**src/rtl/pwm_meter_pkg.sv**
```systemverilog
// pwm_meter_pkg: shared types for the PWM waveform meter.
//   meas_state_t - measurement FSM (ARM waits for the first rising edge, RUN counts)
//   res_state_t  - result FSM (EMPTY, DIV while the duty divide runs, FULL holding a result)
//   meas_t       - one completed measurement {hi, per, sat}
// meas_t is sized by MEAS_CNT_W; pwm_meter's CNT_W defaults to it and must stay equal.
package pwm_meter_pkg;
  localparam int MEAS_CNT_W  = 16;
  localparam int MEAS_DUTY_W = 8;

  typedef enum logic {ARM, RUN} meas_state_t;

  typedef enum logic [1:0] {EMPTY, DIV, FULL} res_state_t;

  typedef struct packed {
    logic [MEAS_CNT_W-1:0] hi;
    logic [MEAS_CNT_W-1:0] per;
    logic                  sat;
  } meas_t;
endpackage

```
**src/rtl/pwm_meter_if.sv**
```systemverilog
// pwm_meter_if: result channel of the PWM meter.
//   out_valid/out_ready - valid/ready handshake
//   high_cnt, period_cnt - samples high / samples per period
//   duty                - floor(high*2^DUTY_W/period), all ones when high==period
//   sat                 - a counter saturated during this measurement
//   lost                - sticky, a completed measurement was dropped since the last handshake
// master = meter side, slave = consumer side.
interface pwm_meter_if #(
  parameter int CNT_W  = 16,
  parameter int DUTY_W = 8
);
  logic              out_valid;
  logic              out_ready;
  logic [CNT_W-1:0]  high_cnt;
  logic [CNT_W-1:0]  period_cnt;
  logic [DUTY_W-1:0] duty;
  logic              sat;
  logic              lost;

  modport master (output out_valid, high_cnt, period_cnt, duty, sat, lost,
                  input  out_ready);
  modport slave  (input  out_valid, high_cnt, period_cnt, duty, sat, lost,
                  output out_ready);
endinterface

```
**src/rtl/serial_udiv.sv**
```systemverilog
// serial_udiv: restoring divider producing Q_W fractional quotient bits of num/den,
// MSB first, one bit per clk. Requires num <= den (a ratio in [0,1]).
//   clk, rst (async, active low)
//   start - load num/den; bits are produced on the following Q_W edges
//   busy  - a divide is in progress
//   done  - one-cycle pulse after the last quotient bit is written
//   quo   - quotient, valid while done is high and held until the next start
module serial_udiv #(
  parameter int NUM_W = 16,
  parameter int Q_W   = 8
) (
  input  logic             clk,
  input  logic             rst,
  input  logic             start,
  input  logic [NUM_W-1:0] num,
  input  logic [NUM_W-1:0] den,
  output logic             busy,
  output logic             done,
  output logic [Q_W-1:0]   quo
);
  localparam int CW = $clog2(Q_W + 1);

  logic [NUM_W-1:0] rem, dreg;
  logic [NUM_W:0]   rem2, diff;
  logic [CW-1:0]    left;
  logic             ge;

  // rem never exceeds den, so 2*rem-den fits below 2^NUM_W whenever it is
  // non-negative; the top bit of diff is therefore a pure borrow flag.
  assign rem2 = {rem, 1'b0};
  assign diff = rem2 - {1'b0, dreg};
  assign ge   = ~diff[NUM_W];
  assign busy = (left != '0);

  always_ff @(posedge clk or negedge rst) begin
    if (!rst) begin
      rem  <= '0;
      dreg <= '0;
      quo  <= '0;
      left <= '0;
      done <= 1'b0;
    end else begin
      done <= 1'b0;
      if (start) begin
        rem  <= num;
        dreg <= den;
        quo  <= '0;
        left <= CW'(Q_W);
      end else if (busy) begin
        rem  <= ge ? diff[NUM_W-1:0] : rem2[NUM_W-1:0];
        quo  <= {quo[Q_W-2:0], ge};
        left <= left - 1'b1;
        if (left == CW'(1)) done <= 1'b1;
      end
    end
  end
endmodule

```
**src/rtl/pwm_meter.sv**
```systemverilog
// pwm_meter: measures high time, period and duty of a sampled digital signal.
//   clk       - emulator clock
//   rst       - async reset, active low
//   cke       - sample enable; in is only looked at on edges with cke=1
//   in        - measured signal
//   res       - result channel (pwm_meter_if.master)
// A measurement spans one rising edge to the next. The counters and edge
// detector advance only on sampled edges; the result FSM and divider run every
// clk. Results appear DUTY_W+1 edges after the completing edge.
module pwm_meter
  import pwm_meter_pkg::*;
#(
  parameter int CNT_W  = MEAS_CNT_W,
  parameter int DUTY_W = MEAS_DUTY_W
) (
  input  logic          clk,
  input  logic          rst,
  input  logic          cke,
  input  logic          in,
  pwm_meter_if.master   res
);
  meas_state_t       m_state, m_nxt;
  res_state_t        r_state, r_nxt;
  logic              last, rise, comp, msat;
  logic [CNT_W-1:0]  hi_cnt, per_cnt;
  meas_t             cap;
  logic              eq;
  logic [DUTY_W-1:0] duty_q, quo;
  logic              lost_q;
  logic              capture, drop, hs, fin;
  logic              div_busy, div_done;

  // last resets high so a signal already high out of reset is not an edge.
  assign rise = cke & in & ~last;
  assign comp = rise & (m_state == RUN);

  // ---- measurement FSM ----
  always_ff @(posedge clk or negedge rst) begin
    if (!rst) m_state <= ARM;
    else      m_state <= m_nxt;
  end

  always_comb begin
    m_nxt = m_state;
    if (rise && m_state == ARM) m_nxt = RUN;
  end

  always_ff @(posedge clk or negedge rst) begin
    if (!rst) begin
      last    <= 1'b1;
      hi_cnt  <= '0;
      per_cnt <= '0;
      msat    <= 1'b0;
    end else if (cke) begin
      last <= in;
      if (rise) begin
        // the rising sample itself is the first high sample of the new period
        hi_cnt  <= CNT_W'(1);
        per_cnt <= CNT_W'(1);
        msat    <= 1'b0;
      end else if (m_state == RUN) begin
        if (&per_cnt) msat <= 1'b1;
        else          per_cnt <= per_cnt + 1'b1;
        if (in) begin
          if (&hi_cnt) msat <= 1'b1;
          else         hi_cnt <= hi_cnt + 1'b1;
        end
      end
    end
  end

  // ---- result FSM ----
  always_ff @(posedge clk or negedge rst) begin
    if (!rst) r_state <= EMPTY;
    else      r_state <= r_nxt;
  end

  always_comb begin
    r_nxt   = r_state;
    capture = 1'b0;
    drop    = 1'b0;
    hs      = 1'b0;
    fin     = 1'b0;
    case (r_state)
      EMPTY: begin
        if (comp) begin
          capture = 1'b1;
          r_nxt   = DIV;
        end
      end
      DIV: begin
        if (comp) drop = 1'b1;
        // done pulses on the first cycle busy is low again
        if (div_done && !div_busy) begin
          fin   = 1'b1;
          r_nxt = FULL;
        end
      end
      FULL: begin
        if (res.out_ready) begin
          hs = 1'b1;
          // a completion on the handshake edge refills the slot directly
          if (comp) begin
            capture = 1'b1;
            r_nxt   = DIV;
          end else begin
            r_nxt = EMPTY;
          end
        end else if (comp) begin
          drop = 1'b1;
        end
      end
      default: r_nxt = EMPTY;
    endcase
  end

  always_ff @(posedge clk or negedge rst) begin
    if (!rst) begin
      cap    <= '0;
      eq     <= 1'b0;
      duty_q <= '0;
      lost_q <= 1'b0;
    end else begin
      if (capture) begin
        cap <= '{hi: hi_cnt, per: per_cnt, sat: msat};
        eq  <= (hi_cnt == per_cnt);
      end
      // hi==per would need a quotient of 2^DUTY_W; clamp to all ones
      if (fin) duty_q <= eq ? '1 : quo;
      if (hs)        lost_q <= 1'b0;
      else if (drop) lost_q <= 1'b1;
    end
  end

  serial_udiv #(.NUM_W(CNT_W), .Q_W(DUTY_W)) u_div (
    .clk   (clk),
    .rst   (rst),
    .start (capture),
    .num   (hi_cnt),
    .den   (per_cnt),
    .busy  (div_busy),
    .done  (div_done),
    .quo   (quo)
  );

  assign res.out_valid  = (r_state == FULL);
  assign res.high_cnt   = cap.hi;
  assign res.period_cnt = cap.per;
  assign res.duty       = duty_q;
  assign res.sat        = cap.sat;
  assign res.lost       = lost_q;
endmodule
```
**src/flat_wrapper.sv**
```systemverilog
// flat-port wrapper written by rule: the top's interface ports become plain ports
module pwm_meter_flat import pwm_meter_pkg::*;
#(
  parameter int CNT_W  = MEAS_CNT_W,
  parameter int DUTY_W = MEAS_DUTY_W
)
  (clk, rst, cke, in, res_out_valid, res_high_cnt, res_period_cnt, res_duty, res_sat, res_lost, res_out_ready);
  pwm_meter_if #(.CNT_W(CNT_W), .DUTY_W(DUTY_W)) res_i ();
  input  logic clk;
  input  logic rst;
  input  logic cke;
  input  logic in;
  output wire logic [$bits(res_i.out_valid)-1:0] res_out_valid;
  output wire logic [$bits(res_i.high_cnt)-1:0] res_high_cnt;
  output wire logic [$bits(res_i.period_cnt)-1:0] res_period_cnt;
  output wire logic [$bits(res_i.duty)-1:0] res_duty;
  output wire logic [$bits(res_i.sat)-1:0] res_sat;
  output wire logic [$bits(res_i.lost)-1:0] res_lost;
  input wire logic [$bits(res_i.out_ready)-1:0] res_out_ready;
  assign res_out_valid = res_i.out_valid;
  assign res_high_cnt = res_i.high_cnt;
  assign res_period_cnt = res_i.period_cnt;
  assign res_duty = res_i.duty;
  assign res_sat = res_i.sat;
  assign res_lost = res_i.lost;
  assign res_i.out_ready = res_out_ready;
  pwm_meter #(.CNT_W(CNT_W), .DUTY_W(DUTY_W)) u_core (.clk(clk), .rst(rst), .cke(cke), .in(in), .res(res_i));
endmodule
```
**config.mk**
```make
export PLATFORM = ihp-sg13g2
export DESIGN_NAME = pwm_meter_flat
export DESIGN_NICKNAME = d
export VERILOG_FILES = /design/src/rtl/pwm_meter_pkg.sv /design/src/rtl/pwm_meter_if.sv /design/src/rtl/serial_udiv.sv /design/src/rtl/pwm_meter.sv /design/src/flat_wrapper.sv
export SDC_FILE = /design/constraint.sdc
export NUM_CORES = 1
export LEC_CHECK = 0
export BUFFER_PORTS_ARGS = -buffer_cell sg13g2_buf_4
export CORE_MARGIN = 20
export CORE_UTILIZATION = 40
export DETAILED_ROUTE_END_ITERATION = 10
export PLACE_DENSITY = 0.59
export SLEW_MARGIN = 0
export SYNTH_ARGS = -nofsm -noshare
export SYNTH_HDL_FRONTEND = slang
export SYNTH_SLANG_ARGS = --single-unit
```
**constraint.sdc**
```tcl
create_clock -name clk -period 1.9 [get_ports clk]
set_input_delay 0.38 -clock clk [delete_from_list [all_inputs] [get_ports clk]]
set_output_delay 0.38 -clock clk [all_outputs]
set_load 0.03 [all_outputs]
```
* Yosys cells after proc, flatten, opt, wreduce, memory -nomap -nowiden
Cells that the tools add are included.
Storage, ports and cells: register bits 109, bits of input ports 5, output and inout bits 43, logic and storage cells 89
Cells by class: add/subtract/negate cells 4, eq/ne operators 9, multiplexer cells 39, bitwise operators 6, reduce and logical (&&, ||, !) cells 15
Operators with widths (count):
- 2-to-1 mux 16 bit | 10
- adder 16 x 1 -> 16 bit (second input constant) | 2
- AND reduction 16 bit | 2
- 2-to-1 mux 8 bit | 3
- 2-to-1 mux 1 bit | 18
- subtractor 17 x 16 -> 17 bit | 1
- == test 16 bit | 1
- inequality test 2 x 1 -> 1 bit (second input constant) | 5
- 2-to-1 mux 4 bit | 2
- nonzero test 2 bit | 4
- 2-to-1 mux 2 bit | 3
- case mux 2 bit (3 select lines) | 1
- AND reduction 3 bit | 2
- == test 4 x 1 -> 1 bit (second input constant) | 1
- case mux 1 bit (2 select lines) | 2
- AND reduction 4 bit | 1
- nonzero test 4 bit | 1
- subtractor 4 x 1 -> 4 bit (second input constant) | 1
- bitwise AND 1 bit | 3
- inverter 1 bit | 3
- == test 2 x 1 -> 1 bit (second input constant) | 1
- == test 2 bit (second input constant) | 1
- logical AND 1 bit | 2
- zero test 2 bit | 1
- 2 further kinds | 2

* Logic depth before layout (Yosys ltp)
Gate-level depths: netlist (run 1).
depth after elaboration 8, mapped depth 13, gate-level depth less buffers 10

* Hierarchy
Synthesis (run 1) repeated with hierarchy kept, for this count alone.
Second synthesis, totals: cells, all modules 724, area total of the unflattened synthesis 12291.9 um^2
By module, submodules not included:
- pwm_meter | times used 1, cells an instance 374, area each 7134.1 um^2, sequential area each 3919.1 um^2
- serial_udiv | times used 1, cells an instance 350, area each 5157.8 um^2, sequential area each 2204.5 um^2

* Worst setup path after synthesis (run 1)
Ideal clock, no wire load.
kind register to register, from reg, netlist name u_core.res.period_cnt[1], to reg u_core.u_div.rem[4], setup time 0.132 ns, arrival 1.769 ns, data required time 1.768 ns, path slack -0.001 ns, cell stages (with the launch flop) 13, buffers on the path 2, clock period less this slack 1.901 ns, cell sequence dfrbpq_1 > or2_1 > nand4_1 > o21ai_1 > a21oi_2 > or4_2 > nand4_1 > nand3_1 > xnor2_1 > buf_8 > buf_16 > a21o_1 > nand4_1
RTL lines:
- end signal, assigned | line serial_udiv.sv:45 | rem <= num;
- end signal, assigned | line serial_udiv.sv:50 | rem <= ge ? diff[NUM_W-1:0] : rem2[NUM_W-1:0];
- end, declared | line serial_udiv.sv:23 | logic [NUM_W-1:0] rem, dreg;

* Worst setup path in the final report (run 1)
from reg u_core.u_div.rem[3], to reg u_core.u_div.rem[6]
On the way: cells in the longest elaborated chain, start to end 4
Ends and longest elaborated chain:
- subtractor 17 x 16 -> 17 bit | line serial_udiv.sv:31 | assign diff = rem2 - {1'b0, dreg};
- 2-to-1 mux 16 bit | line serial_udiv.sv:50
- 2-to-1 mux 16 bit | line serial_udiv.sv:49 | end else if (busy) begin
- 2-to-1 mux 16 bit | line serial_udiv.sv:44 | if (start) begin
No other way between the ends. The select of a mux whose other input is x is not followed. A chain may end at the register's enable or synchronous reset.

==> results of run 1 <==
cell usage in the layout (no fill, tap or decap), types with 2 or more instances in the layout:
cell type          n
sg13g2_nor3_1     29
sg13g2_nand3_1    52
sg13g2_nand2b_1   15
sg13g2_buf_4      49
sg13g2_nand4_1    30
sg13g2_or4_2       2
sg13g2_or2_1       5
sg13g2_mux2_2      3
sg13g2_dfrbpq_2    3
sg13g2_buf_16     16
sg13g2_buf_1     107
sg13g2_o21ai_1    40
sg13g2_a221oi_1    7
sg13g2_mux2_1      7
sg13g2_a21o_1     16
sg13g2_a21oi_1    43
sg13g2_or3_1       2
sg13g2_a22oi_1     5
sg13g2_dfrbpq_1  106
sg13g2_and3_1      4
sg13g2_buf_2      12
sg13g2_nor4_1      8
sg13g2_nor2b_1    22
sg13g2_nand2_1    67
sg13g2_nand3b_1    2
sg13g2_xnor2_1    22
sg13g2_buf_8       6
sg13g2_and2_1      7
sg13g2_xor2_1     39
sg13g2_inv_1      43
sg13g2_nor2_1     51
flip-flops by register name, summed over array words and instances, names as in the netlist:
register and flops:
u_core.m_state 1, u_core.last 1, u_core.per_cnt 16, u_core.u_div.done 1, u_core.hi_cnt 16, u_core.res.lost 1
u_core.msat 1, u_core.res.period_cnt 16, u_core.res.high_cnt 16, u_core.res.sat 1, u_core.u_div.rem 16, u_core.eq 1
u_core.res.duty 8, u_core.u_div.quo 8, u_core.r_state 2, u_core.u_div.left 4
worst max-delay path by stage:
stage / endpoint / slack, ns / cells past startpoint
floorplan: u_core.u_div.rem[4] / 0.003 / 12
global placement: u_core.u_div.rem[3] / -0.05 / 11
detailed placement: u_core.u_div.rem[3] / -0.13 / 11
CTS: u_core.u_div.rem[3] / 0.06 / 12
global route: u_core.u_div.rem[6] / -0.06 / 12
finish: u_core.u_div.rem[6] / 0.06 / 12
metal layers:
| layer | global-route usage, % | up-vias |
|---|---|---|
| Metal2 | 18.2 | 2446 |
| Metal3 | 11.0 | 141 |
| Metal5 | 0 | - |
| Metal4 | 0.233 | 0 |
| Metal1 | - | 2679 |
metrics by stage:
stage / utilization, % / area [um2] / instances / TNS [ns] / total power [mW]
CTS: 47.4 / 12800 / 819 / 0 / 9.52
finish: 47.8 / 12900 / 825 / 0 / 9.68
detailed placement: 44.2 / 11900 / 784 / -1.02 / 7.42
global placement: 44.2 / 11900 / 784 / -0.234 / 7.32
global route: 47.8 / 12900 / 825 / -0.295 / 10.1
floorplan: - / 11000 / 687 / 0 / 6.67
worst max-delay path: stages (launching register included):
cell,delay (ns)
sg13g2_dfrbpq_1,0.20
sg13g2_nand2b_1,0.12
sg13g2_and3_1,0.10
sg13g2_o21ai_1,0.15
sg13g2_a21oi_2,0.10
sg13g2_or4_2,0.25
sg13g2_nand4_1,0.06
sg13g2_nand3_1,0.12
sg13g2_xnor2_1,0.14
sg13g2_buf_2,0.15
sg13g2_buf_8,0.09
sg13g2_a21o_1,0.10
sg13g2_nand4_1,0.12
cell type report:
| type | count | area (um2) |
|---|---|---|
| multi-input combinational | 482 | 4820 |
| clock inverter | 3 | 16.3 |
| fill | 1581 | 14000 |
| inverter | 41 | 225 |
| timing repair buffer | 161 | 1630 |
| sequential | 109 | 5350 |
| clock buffer | 29 | 836 |
cell families (layout without fill, tap and decap cells):
family | after synthesis | count (layout)
DFF | 109 | 109
and+or+nand+nor | 299 | 299
muxes | 10 | 10
buffers and inverters | 96 | 234
xor gates and xnor gates | 61 | 61
AOI/OAI and AO/OA | 112 | 112
power by group through the flow:
| stage | registers (mW) | clock network (mW) | logic (mW) |
|---|---|---|---|
| after floorplan | 4.42 | 0 | 2.25 |
| after CTS | 4.33 | 2.07 | 3.12 |
| after global placement | 4.34 | 0 | 2.99 |
| final | 4.33 | 2.03 | 3.31 |
| after detailed placement | 4.36 | 0 | 3.06 |
| after global routing | 4.40 | 2.15 | 3.60 |
repair_timing:
action,CTS,global route
endpoints found under the setup margin,13,16
setup buffers,3,6
pin swaps,1,11
gates resized for setup,0,10
==> key figures, run 1 <==
Status
  • Outcome: finished, violations left
  • Violated checks: max-fanout violations

Route
  • Number of nets with antenna violations after detailed routing: 0
  • Metal2 Wirelength: around 12,000 um
  • Total Wirelength: roughly 23,000 um
  • DRC Markers: 0
  • DR pass1 iterations: 5
  • Routed length on Metal3: 9740 um
  • Metal4 WL post-DR: around 820 um
  • Mean routed wirelength per cell: between 20 and 30 um
  • Highest metal layer with signal wires: Metal4
  • Drt initial violations: 340
  • Number of vias after detailed routing: between 5,000 and 6,000
  • Post-detailed-route via-to-cell ratio: 6.38

Synthesis
  • Dominant combinational cell family by area after synthesis: simple AND/OR/NAND/NOR gates
  • Fraction of synthesized area in multiplexers: ~1.7%
  • Most area-consuming cells after synthesis: sg13g2_dfrbpq_1, sg13g2_xor2_1, sg13g2_nand2_1, sg13g2_nand3_1, sg13g2_a21oi_1
  • Post-synthesis cell area: between 10,000 and 15,000 um2
  • Synthesized Nets: 692
  • Area share of the largest cell type after synthesis: around half
  • Post-synthesis area per instance: about 16 um2
  • Most repeated cell in the gate-level netlist after synthesis: sg13g2_dfrbpq_1
  • Part of the Yosys area used for sequential elements: between 40% and 50%
  • Post-synthesis sequential element count: ~110
  • Cells after synthesis: slightly below 700
  • Most area-hungry cell type in the Yosys netlist: sg13g2_dfrbpq_1
  • Synthesized-area fraction occupied by xor and xnor cells: 8.03%
  • Fraction of the mapped netlist area in simple logic gates: a little under a quarter
  • Complex-gate fraction of the synthesized area: approximately a tenth
  • Number of unique standard cell types used by synthesis: 33
  • Number of warnings issued by yosys: 1
  • Most used flip-flop cell after synthesis: sg13g2_dfrbpq_1
  • Most used standard cells in the synthesized netlist: sg13g2_dfrbpq_1, sg13g2_nand2_1, sg13g2_nand3_1

Worst setup path
  • Endpoint class of the critical path: flop
  • Cell depth of the worst flop-to-flop path: 12
  • Required time at the worst-slack endpoint: about 2 ns
  • Critical Path Start: u_core.u_div.rem[3]
  • Signal arrival time at the worst endpoint: 2.01 ns
  • Kind of critical path: reg2reg
  • Startpoint of the most critical register-to-register path: u_core.u_div.rem[3]
  • Biggest fanout along the worst timing path: 5
  • Startpoint Class: flop
  • Register-to-Register Setup Slack: around 0.055 ns
  • FF-to-FF End: u_core.u_div.rem[6]

Floorplan
  • Die extent in x: 206 um
  • Count of pins on the block boundary: 48
  • Height of the die: between 200 and 250 um
  • Number of tap cells added at floorplan: 0
  • Die Footprint: 42,500 um2
  • Core area: between 20,000 and 30,000 um2
  • Standard-cell rows: 43
  • Effective utilization at floorplan: about two fifths

Worst hold path
  • Worst hold path cell count: 2
  • Start point of the worst min-delay path: in
  • Tightest Hold Check Type: in2reg
  • Endpoint of the worst hold-timing path: u_core.last

Final layout
  • Number of diodes: 0
  • Syn-to-layout area delta: 16.7%
  • Number of nets in the finished design: 817
  • Share of cells above drive strength 1: between 10% and 20%

GRT
  • Global-route congestion overflow total: 0
  • Total routing resource utilization after global routing: slightly above 7%
  • Number of global-route vias before repair: approximately 5,300
  • Global-route wire length before repair: 35,000 um
  • Pin count of the biggest net entering global routing: 17
  • Initial antenna violation count: 0

Power
  • Internal power summed over all cells: between 6 and 7 mW
  • Relative contribution of combinational cells to total power: between 30 and 40%
  • Clock network power share: between 20% and 30%
  • Sequential share of power: between 40% and 50%
  • Net switching component of the power: about 2.9 mW
  • Maximum resistive drop on vdd: around 13,000 uV
  • Power per cell area: 752 nW/um2
  • Switching power share of the total: approximately 30%
  • Leak Pwr: between 900 and 1000 nW

Timing
  • Fin. max-slew vios: 0
  • Layout Skew: 0.00602 ns
  • Post-route fraction of the period consumed by the critical path: between 90% and 100%
  • Min Clock Period, post-route: about 1.8 ns
  • Actual transition at the worst max-transition pin: roughly 0.37 ns
  • Tightest hold margin: 0.228 ns
  • Final number of hold-violating endpoints: 0
  • Fmax: approximately 540 MHz
  • Max-slew headroom: 85.1%
  • Post-layout worst setup margin: ~0.055 ns
  • Max-fanout violation count: 1
  • Finish-stage setup viols: 0
  • Setup repair after global routing missed its margin: yes

CTS
  • Clk Latency, worst-skew pair: roughly 0.31 ns
  • Maximum buffer depth of the clock tree: 2
  • Clock-pin slew on the worst setup and hold paths: ~0.03 ns
  • Buffer cell driving the clock tree root: sg13g2_buf_8
  • Number of buffers created by CTS: 17
  • Number of levels in the clock H-tree: 4
  • Post-CTS Hold Fix Bufs: 0
  • Clock sink count: 109
  • TritonCTS clock tree: done

Placed design
  • Place WS: -0.128 ns
  • HPWL after DPL: ~18,000 um
  • GPL Wtd Cong: about 0.5
  • Input/output buffers: 47

Job
  • # Max-Cap Violations: 0
No activity file was read; power rests on OpenSTA's default activity.
==> run 2: changes to the inputs <==
--- a/config.mk
+++ b/config.mk
@@ -7,9 +7,9 @@
 export LEC_CHECK = 0
 export BUFFER_PORTS_ARGS = -buffer_cell sg13g2_buf_4
 export CORE_MARGIN = 20
-export CORE_UTILIZATION = 40
+export CORE_UTILIZATION = 54
 export DETAILED_ROUTE_END_ITERATION = 10
-export PLACE_DENSITY = 0.59
+export PLACE_DENSITY = 0.77
 export SLEW_MARGIN = 0
 export SYNTH_ARGS = -nofsm -noshare
 export SYNTH_HDL_FRONTEND = slang
==> key figures, run 2 (synthesis gave the netlist of run 1 again) <==
Worst setup path
  • CP endpoint: u_core.u_div.rem[10]
  • Startpoint Class: flop
  • Cell chain of the critical path: nor2b_2 -> a21oi_1 -> o21ai_1 -> nor2b_2 -> or4_2 -> nand4_1 -> nand3_1 -> xnor2_1 -> buf_1 -> buf_8 -> a21o_1 -> nand4_1
  • Crit-path max cell delay: 0.23 ns (-0.02 ns)
  • Register-to-Register Setup Slack: -0.03 ns (-0.09 ns)
  • Number of buffer and inverter instances along the worst setup path: 2 (unchanged)
  • Cell with the largest stage delay on the worst path: sg13g2_dfrbpq_1
  • Critical Path Start: u_core.u_div.rem[4]
  • FF-to-FF End: u_core.u_div.rem[10]
  • Stages on worst setup path: 12 (unchanged)
  • Required time at the worst-slack endpoint: 2.07 ns (about the same)
  • Top cell family by delay on the critical path: simple AND/OR/NAND/NOR gates
  • Endpoint class of the critical path: flop
  • Cell depth of the worst flop-to-flop path: 12 (unchanged)
  • Startpoint of the most critical register-to-register path: u_core.u_div.rem[4]
  • Kind of critical path: reg2reg
  • Biggest fanout along the worst timing path: 8 (+3)
  • Signal arrival time at the worst endpoint: 2.10 ns (+0.09 ns)

Power
  • Power after layout: 9.63 mW (-0.53%)
  • Maximum resistive drop on vdd: 40,900 uV (+220%)
  • Relative contribution of combinational cells to total power: 33.6% (-0.6 points)
  • Switching power share of the total: 30.0% (+0.29 points)
  • Clock network power share: 21.0% (about the same)
  • Sequential share of power: 45.4% (+0.6 points)
  • Power per cell area: 759 nW/um2 (+1.0%)
  • Internal power summed over all cells: 6.74 mW (-0.93%)
  • Leak Pwr: 541 nW (-43%)
  • Net switching component of the power: 2.88 mW (+0.44%)

Status
  • Outcome: finished, violations left
  • Violated checks: max-fanout violations, negative setup slack

Floorplan
  • Core area: 19,900 um2 (-26%)
  • Die Footprint: 33,500 um2 (-21%)
  • Standard-cell rows: 37 (-14%)
  • Die extent in x: 183 um (-11%)
  • Count of pins on the block boundary: 48 (unchanged)
  • Number of tap cells added at floorplan: 0 (unchanged)
  • Effective utilization at floorplan: 55.3% (+14 points)
  • Height of the die: 183 um (-11%)

Final layout
  • Share of cells above drive strength 1: 11.3% (-0.17 points)
  • Most frequent cells in the layout: sg13g2_dfrbpq_1, sg13g2_buf_1, sg13g2_nand2_1
  • Number of diodes: 0 (unchanged)
  • Most common cell after layout, fill and taps aside: sg13g2_dfrbpq_1
  • Syn-to-layout area delta: 15.0%
  • Number of nets in the finished design: 794 (-2.8%)
  • Fillers: 975 (-38%)
  • Final cell count without fillers: 802 (-2.8%)

CTS
  • TritonCTS clock tree: done
  • Maximum buffer depth of the clock tree: 2 (unchanged)
  • Buffer cell driving the clock tree root: sg13g2_buf_8
  • Post-CTS Hold Fix Bufs: 0 (unchanged)
  • Number of buffers created by CTS: 17 (unchanged)
  • Number of levels in the clock H-tree: 4 (unchanged)
  • Clk Latency, worst-skew pair: 0.30 ns (about the same)
  • Clock-pin slew on the worst setup and hold paths: 0.03 ns (about the same)
  • Clock sink count: 109 (unchanged)

Route
  • Number of vias after detailed routing: 5,422 (+3.0%)
  • Post-detailed-route via-to-cell ratio: 6.76 (+5.9%)
  • Mean routed wirelength per cell: 27.8 um (+1.7%)
  • DR pass1 iterations: 4 (-1)
  • Drt initial violations: 376 (+11%)
  • Number of nets with antenna violations after detailed routing: 0 (unchanged)
  • Total Wirelength: 22,300 um (-1.1%)
  • DRC Markers: 0 (unchanged)

Timing
  • Post-layout worst setup margin: -0.0303 ns (-0.0854 ns)
  • Actual transition at the worst max-transition pin: 0.316 ns (-0.0568 ns)
  • Fin. max-slew vios: 0 (unchanged)
  • Setup repair after global routing missed its margin: yes
  • Max-slew headroom: 87.4% (+2.3 points)
  • Layout Skew: 0.00934 ns (+0.00332 ns)
  • Tightest hold margin: 0.235 ns (+0.00707 ns)
  • Max-fanout violation count: 1 (unchanged)
  • Finish-stage setup viols: 4 (+4)
  • Final number of hold-violating endpoints: 0 (unchanged)
  • Fmax: 518 MHz (-4.4%)
  • Post-route fraction of the period consumed by the critical path: 102% (+4.5 points)
  • Min Clock Period, post-route: 1.93 ns (+0.0854 ns)

GRT
  • Pin count of the biggest net entering global routing: 17 (unchanged)
  • Total routing resource utilization after global routing: 8.87% (+1.7 points)
  • Global-route congestion overflow total: 0 (unchanged)
  • Number of global-route vias before repair: 5,211 (-1.0%)
  • Global-route wire length before repair: 34,500 um (-1.3%)
  • Initial antenna violation count: 0 (unchanged)

Job
  • # Max-Cap Violations: 0 (unchanged)

Placed design
  • Total instance count after detailed placement: 760 (-3.1%)
  • GPL Wtd Cong: 0.488 (+0.39%)
  • HPWL after DPL: 16,800 um (-3.9%)
  • Input/output buffers: 47 (unchanged)

Worst hold path
  • Tightest Hold Check Type: in2reg
[run 2: cell type report]
type | instances | area [um2] | area share [%]
inverters | 41 | 225 | 1.77
flip-flops and latches | 109 | 5350 | 42.2
repair buffers | 138 | 1420 | 11.2
multi-input cells | 482 | 4840 | 38.1
clock buffers | 29 | 836 | 6.60
clock inverters | 3 | 16.3 | 0.129
[run 2: per-stage QoR]
stage | worst slack [ns] | TNS (ns) | area, um2 | utilization, %
after global placement | 0.101 | 0 | 11700 | 58.7
after floorplan | 0.00345 | 0 | 11000 | -
after global routing | -0.0846 | -0.584 | 12700 | 63.6
after detailed placement | -0.0110 | -0.0201 | 11700 | 58.7
final | -0.0303 | -0.0820 | 12700 | 63.6
after CTS | 0.00625 | 0 | 12600 | 63.1
[run 2: metal layers]
| metal | track usage, % | up-vias | wire length, um |
|---|---|---|---|
| Metal4 | 0.202 | 2 | 1470 |
| Metal5 | 0 | - | 12 |
| Metal2 | 23.9 | 2546 | 11700 |
| Metal1 | - | 2632 | - |
| Metal3 | 12.8 | 242 | 9100 |
[run 2: worst min path at each step]
stage	startpoint	to	slack [ns]	cells past startpoint
floorplan	u_core.u_div.quo[7]	u_core.u_div.quo[7]	0.27	2
global placement	u_core.eq	u_core.eq	0.28	2
detailed placement	u_core.eq	u_core.eq	0.28	2
CTS	in	u_core.last	0.21	2
global route	in	u_core.last	0.19	2
finish	in	u_core.last	0.23	2
[run 2: worst register-to-register path, stage delays in order (launching register included)]
cell             delay, ns
sg13g2_dfrbpq_1       0.23
sg13g2_nor2b_2        0.17
sg13g2_a21oi_1        0.09
sg13g2_o21ai_1        0.17
sg13g2_nor2b_2        0.18
sg13g2_or4_2          0.14
sg13g2_nand4_1        0.12
sg13g2_nand3_1        0.10
sg13g2_xnor2_1        0.12
sg13g2_buf_1          0.16
sg13g2_buf_8          0.11
sg13g2_a21o_1         0.11
sg13g2_nand4_1        0.10
[run 2: what timing repair did]
item / 4_1_cts / 5_1_grt
endpoints found under the setup margin: 7 / 16
setup buffers: 1 / 10
pin swaps: 0 / 11
resized for setup: 2 / 8
[run 2: power by group through the flow]
stage | logic, mW | clock network (mW) | registers [mW]
2_1_floorplan | 2.25 | 0 | 4.42
3_3_place_gp | 2.88 | 0 | 4.35
3_5_place_dp | 3.01 | 0 | 4.39
4_1_cts | 3.05 | 2.05 | 4.36
5_1_grt | 3.49 | 2.13 | 4.43
6_report | 3.23 | 2.02 | 4.37
